File: src/rtl/lfsr_seq_ctrl.sv
`default_nettype none
// ============================================================================
// Module      : lfsr_seq_ctrl
// Description : Run controller for the 19-bit XOR-feedback LFSR. Sequences
//               sh_en for a fixed shift count or until the LFSR reports the
//               end of its period (max_tick), with a timeout guard. Counts
//               MSB ones/zeros and shifts, and exposes a start/busy/done
//               handshake to the host.
// Revision    : 1.0 - initial release
// ============================================================================
module lfsr_seq_ctrl #(
  parameter int CNT_W   = 20,
  parameter int TIMEOUT = 524288
) (
  input  logic             clk,
  input  logic             rst_n,
  input  logic             start,
  input  logic             mode,
  input  logic [CNT_W-1:0] len,
  input  logic             abort,
  input  logic             max_tick,
  input  logic             msb,
  output logic             sh_en,
  output logic             busy,
  output logic             done,
  output logic             timeout,
  output logic [CNT_W-1:0] ones_cnt,
  output logic [CNT_W-1:0] zeros_cnt,
  output logic [CNT_W-1:0] shifts
);

  typedef enum logic [1:0] {
    ST_IDLE = 2'd0,
    ST_RUN  = 2'd1,
    ST_DONE = 2'd2
  } state_t;

  localparam logic [CNT_W-1:0] C_TIMEOUT = CNT_W'(TIMEOUT);
  localparam logic [CNT_W-1:0] C_ONE     = CNT_W'(1);

  state_t           state_q, state_d;
  logic             mode_q, mode_d;
  logic [CNT_W-1:0] len_q, len_d;
  logic [CNT_W-1:0] ones_q, ones_d;
  logic [CNT_W-1:0] zeros_q, zeros_d;
  logic [CNT_W-1:0] shifts_q, shifts_d;
  logic             timeout_q, timeout_d;
  logic             sh_en_q, busy_q, done_q;
  logic [CNT_W-1:0] w_shifts_inc;

  // Shift count including the current RUN cycle; drives both the counter
  // update and the end-of-run compares so they agree on the same cycle.
  assign w_shifts_inc = shifts_q + C_ONE;

  // Next-state and counter update logic.
  always_comb begin
    state_d   = state_q;
    mode_d    = mode_q;
    len_d     = len_q;
    ones_d    = ones_q;
    zeros_d   = zeros_q;
    shifts_d  = shifts_q;
    timeout_d = timeout_q;
    unique case (state_q)
      ST_IDLE: begin
        if (start) begin
          mode_d    = mode;
          len_d     = len;
          ones_d    = '0;
          zeros_d   = '0;
          shifts_d  = '0;
          timeout_d = 1'b0;
          // A zero-length fixed run skips RUN entirely and never shifts.
          if (!mode && (len == '0)) begin
            state_d = ST_DONE;
          end else begin
            state_d = ST_RUN;
          end
        end
      end
      ST_RUN: begin
        // Abort wins over every completion condition and leaves the
        // aborting cycle uncounted.
        if (abort) begin
          state_d = ST_IDLE;
        end else begin
          shifts_d = w_shifts_inc;
          if (msb) begin
            ones_d = ones_q + C_ONE;
          end else begin
            zeros_d = zeros_q + C_ONE;
          end
          if (!mode_q) begin
            if (w_shifts_inc == len_q) begin
              state_d = ST_DONE;
            end
          end else if (max_tick) begin
            state_d = ST_DONE;
          end else if (w_shifts_inc == C_TIMEOUT) begin
            timeout_d = 1'b1;
            state_d   = ST_DONE;
          end
        end
      end
      ST_DONE: begin
        state_d = ST_IDLE;
      end
      default: begin
        state_d = ST_IDLE;
      end
    endcase
  end

  // State, latched run parameters and counters.
  always_ff @(posedge clk or negedge rst_n) begin
    if (!rst_n) begin
      state_q   <= ST_IDLE;
      mode_q    <= 1'b0;
      len_q     <= '0;
      ones_q    <= '0;
      zeros_q   <= '0;
      shifts_q  <= '0;
      timeout_q <= 1'b0;
    end else begin
      state_q   <= state_d;
      mode_q    <= mode_d;
      len_q     <= len_d;
      ones_q    <= ones_d;
      zeros_q   <= zeros_d;
      shifts_q  <= shifts_d;
      timeout_q <= timeout_d;
    end
  end

  // Registered decode of the next state so handshake outputs are glitch-free
  // and line up exactly with the state they describe.
  always_ff @(posedge clk or negedge rst_n) begin
    if (!rst_n) begin
      sh_en_q <= 1'b0;
      busy_q  <= 1'b0;
      done_q  <= 1'b0;
    end else begin
      sh_en_q <= (state_d == ST_RUN);
      busy_q  <= (state_d != ST_IDLE);
      done_q  <= (state_d == ST_DONE);
    end
  end

  assign sh_en     = sh_en_q;
  assign busy      = busy_q;
  assign done      = done_q;
  assign timeout   = timeout_q;
  assign ones_cnt  = ones_q;
  assign zeros_cnt = zeros_q;
  assign shifts    = shifts_q;

endmodule
`default_nettype wire

File: config.mk
export PLATFORM = ihp-sg13g2
export DESIGN_NAME = lfsr_seq_ctrl
export DESIGN_NICKNAME = d
export VERILOG_FILES = /design/src/rtl/lfsr_seq_ctrl.sv
export SDC_FILE = /design/constraint.sdc
export NUM_CORES = 1
export LEC_CHECK = 0
export BUFFER_PORTS_ARGS = -buffer_cell sg13g2_buf_2
export CAP_MARGIN = 25
export CELL_PAD_IN_SITES_DETAIL_PLACEMENT = 1
export CELL_PAD_IN_SITES_GLOBAL_PLACEMENT = 1
export CORE_MARGIN = 30
export CORE_UTILIZATION = 46
export DETAILED_ROUTE_END_ITERATION = 16
export MAX_ROUTING_LAYER = Metal4
export PLACE_DENSITY_LB_ADDON = 0.1
export SLEW_MARGIN = 5
export SYNTH_ARGS = -nofsm -noshare
export SYNTH_HDL_FRONTEND = slang
export SYNTH_SLANG_ARGS = --single-unit
export TNS_END_PERCENT = 1
File: constraint.sdc
create_clock -name clk -period 4.93 [get_ports clk]
set_clock_uncertainty 0.1 [all_clocks]
set_input_delay 0.986 -clock clk [delete_from_list [all_inputs] [get_ports clk]]
set_output_delay 0.986 -clock clk [all_outputs]
set_load 0.02 [all_outputs]
Word-level counts from Yosys, hierarchy flattened
Index checks and enable logic that the tools add are counted.
{"block": "word_totals", "reg_bits": 87, "in_bits": 27, "output_inout_bits": 64}
{"block": "classes", "add_sub_neg": 3, "n_eq_ne": 12, "mux": 23, "reduce_logical": 11}
{"cell": "$mux 20", "n": 6}
{"cell": "$pmux 20 s2", "n": 3}
{"cell": "$add 20x1->20 const B", "n": 3}
{"cell": "$eq 20x20->1", "n": 1}
{"cell": "$eq 20x20->1 const B", "n": 1}
{"cell": "$logic_not 20->1", "n": 1}
{"cell": "$mux 2", "n": 7}
{"cell": "$ne 2x2->1 const B", "n": 7}
{"cell": "$reduce_and 4->1", "n": 2}
{"cell": "$reduce_and 6->1", "n": 1}
{"cell": "$mux 1", "n": 5}
{"cell": "$eq 2x1->1 const B", "n": 2}
{"cell": "$pmux 2 s2", "n": 1}
{"cell": "$reduce_bool 2->1", "n": 2}
{"cell": "$reduce_and 3->1", "n": 1}
{"cell": "$eq 2x2->1 const B", "n": 1}
{"cell": "$logic_not 2->1", "n": 1}
{"cell": "$pmux 1 s2", "n": 1}
{"cell": "$reduce_and 2->1", "n": 1}
{"cell": "$logic_and 1x1->1", "n": 1}
{"cell": "$logic_not 1->1", "n": 1}

Logic depth before layout (Yosys ltp)
Gate-level depths: netlist of run 1.
{"block": "logic_depth", "ltp_word": 8, "depth_mapped": 10}

Worst setup path after synthesis of run 1
OpenSTA, ideal clock, no wires.
{"block": "synth_timing", "path_type": "input to register", "startpoint": "in abort", "endpoint": "reg zeros_q[11], in the netlist zeros_cnt[11]", "setup_ns": 0.117, "arrival_ns": 1.973, "required_time_ns": 4.713, "path_slack_ns": 2.740, "path_stages": 8, "path_buffers": 1, "cell_sequence": "nor2_1 a21oi_1 nor4_2 and3_1 buf_2 nand4_1 or3_1 nand2_1"}
{"block": "synth_via", "elab_chain_cells": 2}
{"item": "start, declared", "line": "20", "text": "input logic abort,"}
{"item": "$ne 2x2->1 (no source line)"}
{"item": "$reduce_and 4->1 (no source line)"}
{"item": "end signal, assigned", "line": "129", "text": "zeros_q <= zeros_d;"}
{"item": "end, declared", "line": "45", "text": "logic [CNT_W-1:0] zeros_q, zeros_d;"}
Every way passes these cells.
A chain may end at the register's enable or synchronous reset.

Worst setup path in the final report of run 1
{"block": "layout_timing", "startpoint": "in start", "endpoint": "reg zeros_q[11], in the netlist zeros_cnt[11]"}
{"block": "layout_via", "elab_chain_cells": 2}
{"item": "start, declared", "line": "17", "text": "input logic start,"}
{"item": "$ne 2x2->1 (no source line)"}
{"item": "$reduce_and 4->1 (no source line)"}
Every way passes these cells.

==> results of run 1 <==
## worst max-delay path, cell delays in order
cell      delay [ns]
buf_2           0.07
nand2b_1        0.09
nor2_1          0.30
buf_1           0.25
buf_1           0.19
buf_1           0.19
buf_1           0.20
or3_1           0.13
nand2_1         0.05
## cell families after synthesis
group | count (synthesis)
simple gates | 221
compound gates | 91
flops | 85
buf+inv | 59
xor+xnor | 46
mux | 28
## report_power, final
group          switching [mW]  internal [mW]
logic                   0.174          0.142
clock network           0.194          0.252
registers              0.0495           1.04
total                   0.417           1.44
## cells in the mapped netlist, drive strengths merged (4+ instances only)
master,n
xnor2,22
nand2b,11
inv,18
and2,10
xor2,24
nor2,57
nor3,14
buf,41
o21ai,57
a22oi,4
nor4,12
and4,9
and3,4
nand2,46
nand3b,8
a21oi,18
dfrbpq,85
nor2b,11
a21o,10
mux2,28
nand4,7
nand3,28
## metrics by stage
step | std cells | cell area [sq um] | hold WS [ns]
4_1_cts | 650 | 9920 | 0.190
3_3_place_gp | 622 | 9460 | 0.181
3_5_place_dp | 622 | 9460 | 0.182
2_1_floorplan | 530 | 8850 | 0.199
5_1_grt | 650 | 9920 | 0.199
6_report | 650 | 9920 | 0.188
## final cells by class
type                       count  area (sq um)
clock buffer                  17           392
clock inverter                11          59.9
fill                        1284          8900
inverter                      18          98.0
multi-input combinational    386          4070
sequential                    85          4160
timing repair buffer         133          1130
## final timing paths
check	from	to	slack (ns)	cells past startpoint
setup / recovery	start	zeros_cnt[11]	2.60	9
hold / removal	timeout	timeout	0.19	2
setup reg to reg	shifts[2]	done	2.74	7
hold reg to reg	timeout	timeout	0.19	2
max in group asynchronous	rst_n	len_q[10]	3.15	4
min in group asynchronous	rst_n	zeros_cnt[6]	0.76	1
## placed cells by master (no fill, tap or decap)
cell type / count
nand2_1: 46
buf_1: 43
nand3b_1: 8
a221oi_1: 2
nand4_1: 7
nand3_1: 28
nor3_1: 14
dfrbpq_1: 85
and4_1: 9
nor2_1: 57
xnor2_1: 22
buf_8: 16
and2_1: 10
a22oi_1: 4
buf_4: 1
nand2b_1: 11
a21o_1: 10
buf_2: 90
and3_1: 4
nor2b_1: 11
or3_1: 2
o21ai_1: 57
nor4_2: 5
inv_1: 29
or4_1: 2
mux2_1: 28
xor2_1: 24
a21oi_1: 18
nor4_1: 7
## registers in the layout (all words and copies together) (netlist names)
| signal | flops |
|---|---|
| done | 1 |
| ones_cnt | 20 |
| shifts | 20 |
| timeout | 1 |
| zeros_cnt | 20 |
| mode_q | 1 |
| busy | 1 |
| len_q | 20 |
| state_q | 1 |
## per-layer routing
metal	share of wire	wire (um)	global-route usage	vias to the layer above
Metal5	0	0	-	-
Metal4	0.0056	114	0	0
Metal3	0.45	9080	0.112	31
Metal2	0.55	11100	0.173	1850
Metal1	-	-	-	2108
==> impl_metrics.yaml, run 1 <==
final_layout:
  fin_util: 0.527
  nets: 668
  num_antenna_cells: 0
  drive_gt1_frac: 0.172
  syn_to_final_growth_pct: 12.1
logic_synthesis:
  synth_compound_area_frac: 0.0995
  syn_area_sq_um: 8850
  synth_top_flop_cell: "dfrbpq_1"
  synth.largest_area_cell: "dfrbpq_1"
  yosysWarnings: 1
  synth_mux_area_frac: 0.0574
  synth.top_cell.area_share: 0.471
  synthXorXnorAreaFrac: 0.0755
  synthesis.nets: 557
  synth-seq-area-share: 0.471
  synth_comb_area_leader: "simple AND/OR/NAND/NOR gates"
  synth.area.top_cells: "dfrbpq_1 (47%), o21ai_1 (5.8%), mux2_1 (5.7%)"
  avgSynthCellArea_sq_um: 16.7
  synth-simple-area-share: 0.228
  netlist-cell-type-count: 30
  syn_inst: 530
  ys_seq_elements: 85
min_path:
  hold_path_class: "register to register"
sta:
  max_freq_mhz: 429
  drv_fanout: 1
  rsz0062_at_grt: "no"
  hold_violations: 0
  period_minus_slack_ns: 2.33
  setup_viol_count_final: 0
  layout_setup_ws_ns: 2.60
  maxSlewHeadroom: 0.857
  worst_pin_slew_ns: 0.358
  maxSlewViolCount: 0
  fin_crit_sh: 0.473
  fin_setup_tns_ns: 0
power:
  ir_worst_vdd_uv: 3160
  p_leak_nw: 542
  powerDensity_nw_per_um2: 187
  total_power_mw: 1.86
grt:
  track_usage: 0.0961
  grt_pass1_wl_um: 31100
  antenna_found_initial: 0
  grt.overflow.total: 0
  grt_max_degree: 17
  grt_pass1_vias: 4368
routing:
  drt_wl_total_um: 20200
  drcViolationCount: 0
  first_pass_iters: 4
  via_per_inst: 6.14
  wire_per_inst_um: 31.1
  num_vias: 3989
  drt-initial-drc-count: 181
  ant_nets: 0
die:
  core_sq_um: 18800
  die_h_um: 199
  tap_cells: 0
  num_rows: 36
  die_area_sq_um: 39500
  initial_utilization: 0.470
  die-width_um: 199
  io_pins: 91
status:
  violations: "max-fanout violations"
  status: "complete, but fails checks"
clock_tree:
  clk_pin_slew_ns: 0.04
  cts_tree: "built"
  cts_made_buffers: 17
  hold_buffers: 0
  cts-root-buf: "buf_4"
  cts.sinks: 85
  post_cts_resized: 0
  clk_latency_ns: 0.34
  postCtsSetupBuffers: 0
  cts_buffer_depth: 2
  ctsHtreeMaxLevel: 4
placed_design:
  post-place-ws_ns: 2.24
  port_buffers: 90
  dp_hpwl_um: 16200
  gp_congestion: 0.641
worst_setup_path:
  cp_max_fo: 8
  cp-end-kind: "register"
  cp.required_ns: 5.06
  critPathLaunchType: "primary input"
  critical_path_class: "primary input to register"
  arrival_ns: 2.46
job:
  maxCapViolations: 0
Note: power is estimated with default switching activity, not from simulation.
==> run 2: changes to the inputs <==
Settings changed: CORE_UTILIZATION 46 to 41.
Clock period 4.93 ns to 1.9 ns, I/O delays scaled along.
==> run 2 against run 1 <==
The run still ends with max-fanout violations unresolved. Core utilization decreased by 2.6 points. Combinational power increased to 2.7 times the previous value. Critical path depth decreased by 1. Sequential cell count unchanged. Count of clock-buffer cells in the layout unchanged. Critical path type is now register to register. Critical endpoint is now done.
==> impl_metrics.yaml, run 2 (same netlist as run 1, synthesis figures left out) <==
status:
  status: "complete, but fails checks"
  violations: "max-fanout violations"
clock_tree:
  cts_tree: "built"
  cts-root-buf: "buf_8"
  cts.sinks: 85
  clk_pin_slew_ns: 0.03
  clk_latency_ns: 0.30
  cts_buffer_depth: 2
  ctsHtreeMaxLevel: 4
  post_cts_resized: 0
  cts_made_buffers: 17
  hold_buffers: 0
  postCtsSetupBuffers: 0
power:
  ir_worst_vdd_uv: 8130
  p_leak_nw: 652
  powerDensity_nw_per_um2: 531
final_layout:
  drive_gt1_frac: 0.179
  final_area_sq_um: 10500
  mostFrequentLayoutCells: "buf_2 (99), dfrbpq_1 (85), buf_1 (66), nor2_1 (57), o21ai_1 (57)"
  syn_to_final_growth_pct: 19.1
  nets: 701
  num_antenna_cells: 0
  fin_util: 0.501
  final_common_cell: "buf_2"
placed_design:
  post-place-ws_ns: 0.122
  dp_hpwl_um: 17400
  port_buffers: 90
  gp_congestion: 0.633
  place_area_sq_um: 9720
die:
  io_pins: 91
  die_area_sq_um: 42800
  initial_utilization: 0.421
  num_rows: 38
  die_h_um: 207
  tap_cells: 0
  core_sq_um: 21000
  die-width_um: 207
min_path:
  hold_path_class: "primary input to register"
grt:
  grt.overflow.total: 0
  grt.metal3_usage: 0.113
  grt_pass1_wl_um: 32900
  metal2_usage: 0.164
  antenna_found_initial: 0
  grt_max_degree: 17
  track_usage: 0.0945
  grt_pass1_vias: 4606
  gr-max-usage-layer: "Metal2"
  grt_util_metal4: 0.00155
worst_setup_path:
  cpMaxStageDelayCell: "dfrbpq_1"
  cp-end-kind: "register"
  critPathLaunchType: "register"
  cp.required_ns: 1.98
  arrival_ns: 1.83
  crit_chain: "buf_1 -> nand2_1 -> o21ai_1 -> nand3b_1 -> and4_1 -> or4_1 -> nor4_2 -> a21o_1"
  critical_path_class: "register to register"
  cpPeakStageDelay_ns: 0.22
  cp_max_fo: 8
routing:
  route.metal3.wl_um: 10000
  via_per_inst: 6.13
  wire_per_inst_um: 31.9
  ant_nets: 0
  wl_metal4_um: 259
  drt-initial-drc-count: 206
  wl_metal2_um: 11500
  drcViolationCount: 0
  drt_wl_total_um: 21800
  num_vias: 4189
  first_pass_iters: 4
sta:
  worst_pin_slew_ns: 0.262
  hold_violations: 0
  setup_viol_count_final: 0
  drv_fanout: 1
  fin_crit_sh: 0.924
  layout_setup_ws_ns: 0.145
  max_freq_mhz: 570
  maxSlewHeadroom: 0.896
  period_minus_slack_ns: 1.76
  maxSlewViolCount: 0
job:
  maxCapViolations: 0
run 2: path summary, 6_finish.rpt:
kind,start,to,slack [ns],cells after the start
max in group asynchronous,rst_n,ones_cnt[1],0.62,5
min in group asynchronous,rst_n,zeros_cnt[13],0.19,1
min,mode,mode_q,0.16,3
max,shifts[3],done,0.14,8
min reg2reg,timeout,timeout,0.20,2
max reg2reg,shifts[3],done,0.14,8
run 2: worst max-delay path, delay by kind of cell (launching register included):
kind | cells | cell delay, ns
compound gates | 2 | 0.31
buf+inv | 1 | 0.20
flops | 1 | 0.22
simple gates | 5 | 0.81
run 2: cell type report:
class	instances	area [sq um]
multi-input cells	386	4070
clock inverters	11	59.9
fillers	1447	10500
repair buffers	166	1390
flip-flops and latches	85	4160
inverters	18	98.0
clock buffers	17	749
run 2: routing by layer:
metal,part of all wire,vias up
Metal5,0,-
Metal1,-,2177
Metal3,0.46,44
Metal4,0.012,0
Metal2,0.53,1968
run 2: stage by stage:
step | hold slack [ns] | setup TNS (ns) | power (mW) | instances
5_1_grt | 0.159 | -0.00285 | 5.80 | 683
3_3_place_gp | 0.182 | 0 | 3.71 | 652
6_report | 0.162 | 0 | 5.59 | 683
2_1_floorplan | 0.199 | 0 | 3.47 | 530
4_1_cts | 0.147 | 0 | 5.64 | 682
3_5_place_dp | 0.183 | 0 | 3.74 | 654
run 2: power by group:
part | internal [mW] | switching (mW) | total (mW)
sequential | 2.71 | 0.134 | 2.85
combinational | 0.383 | 0.476 | 0.859
clock | 1.28 | 0.608 | 1.89
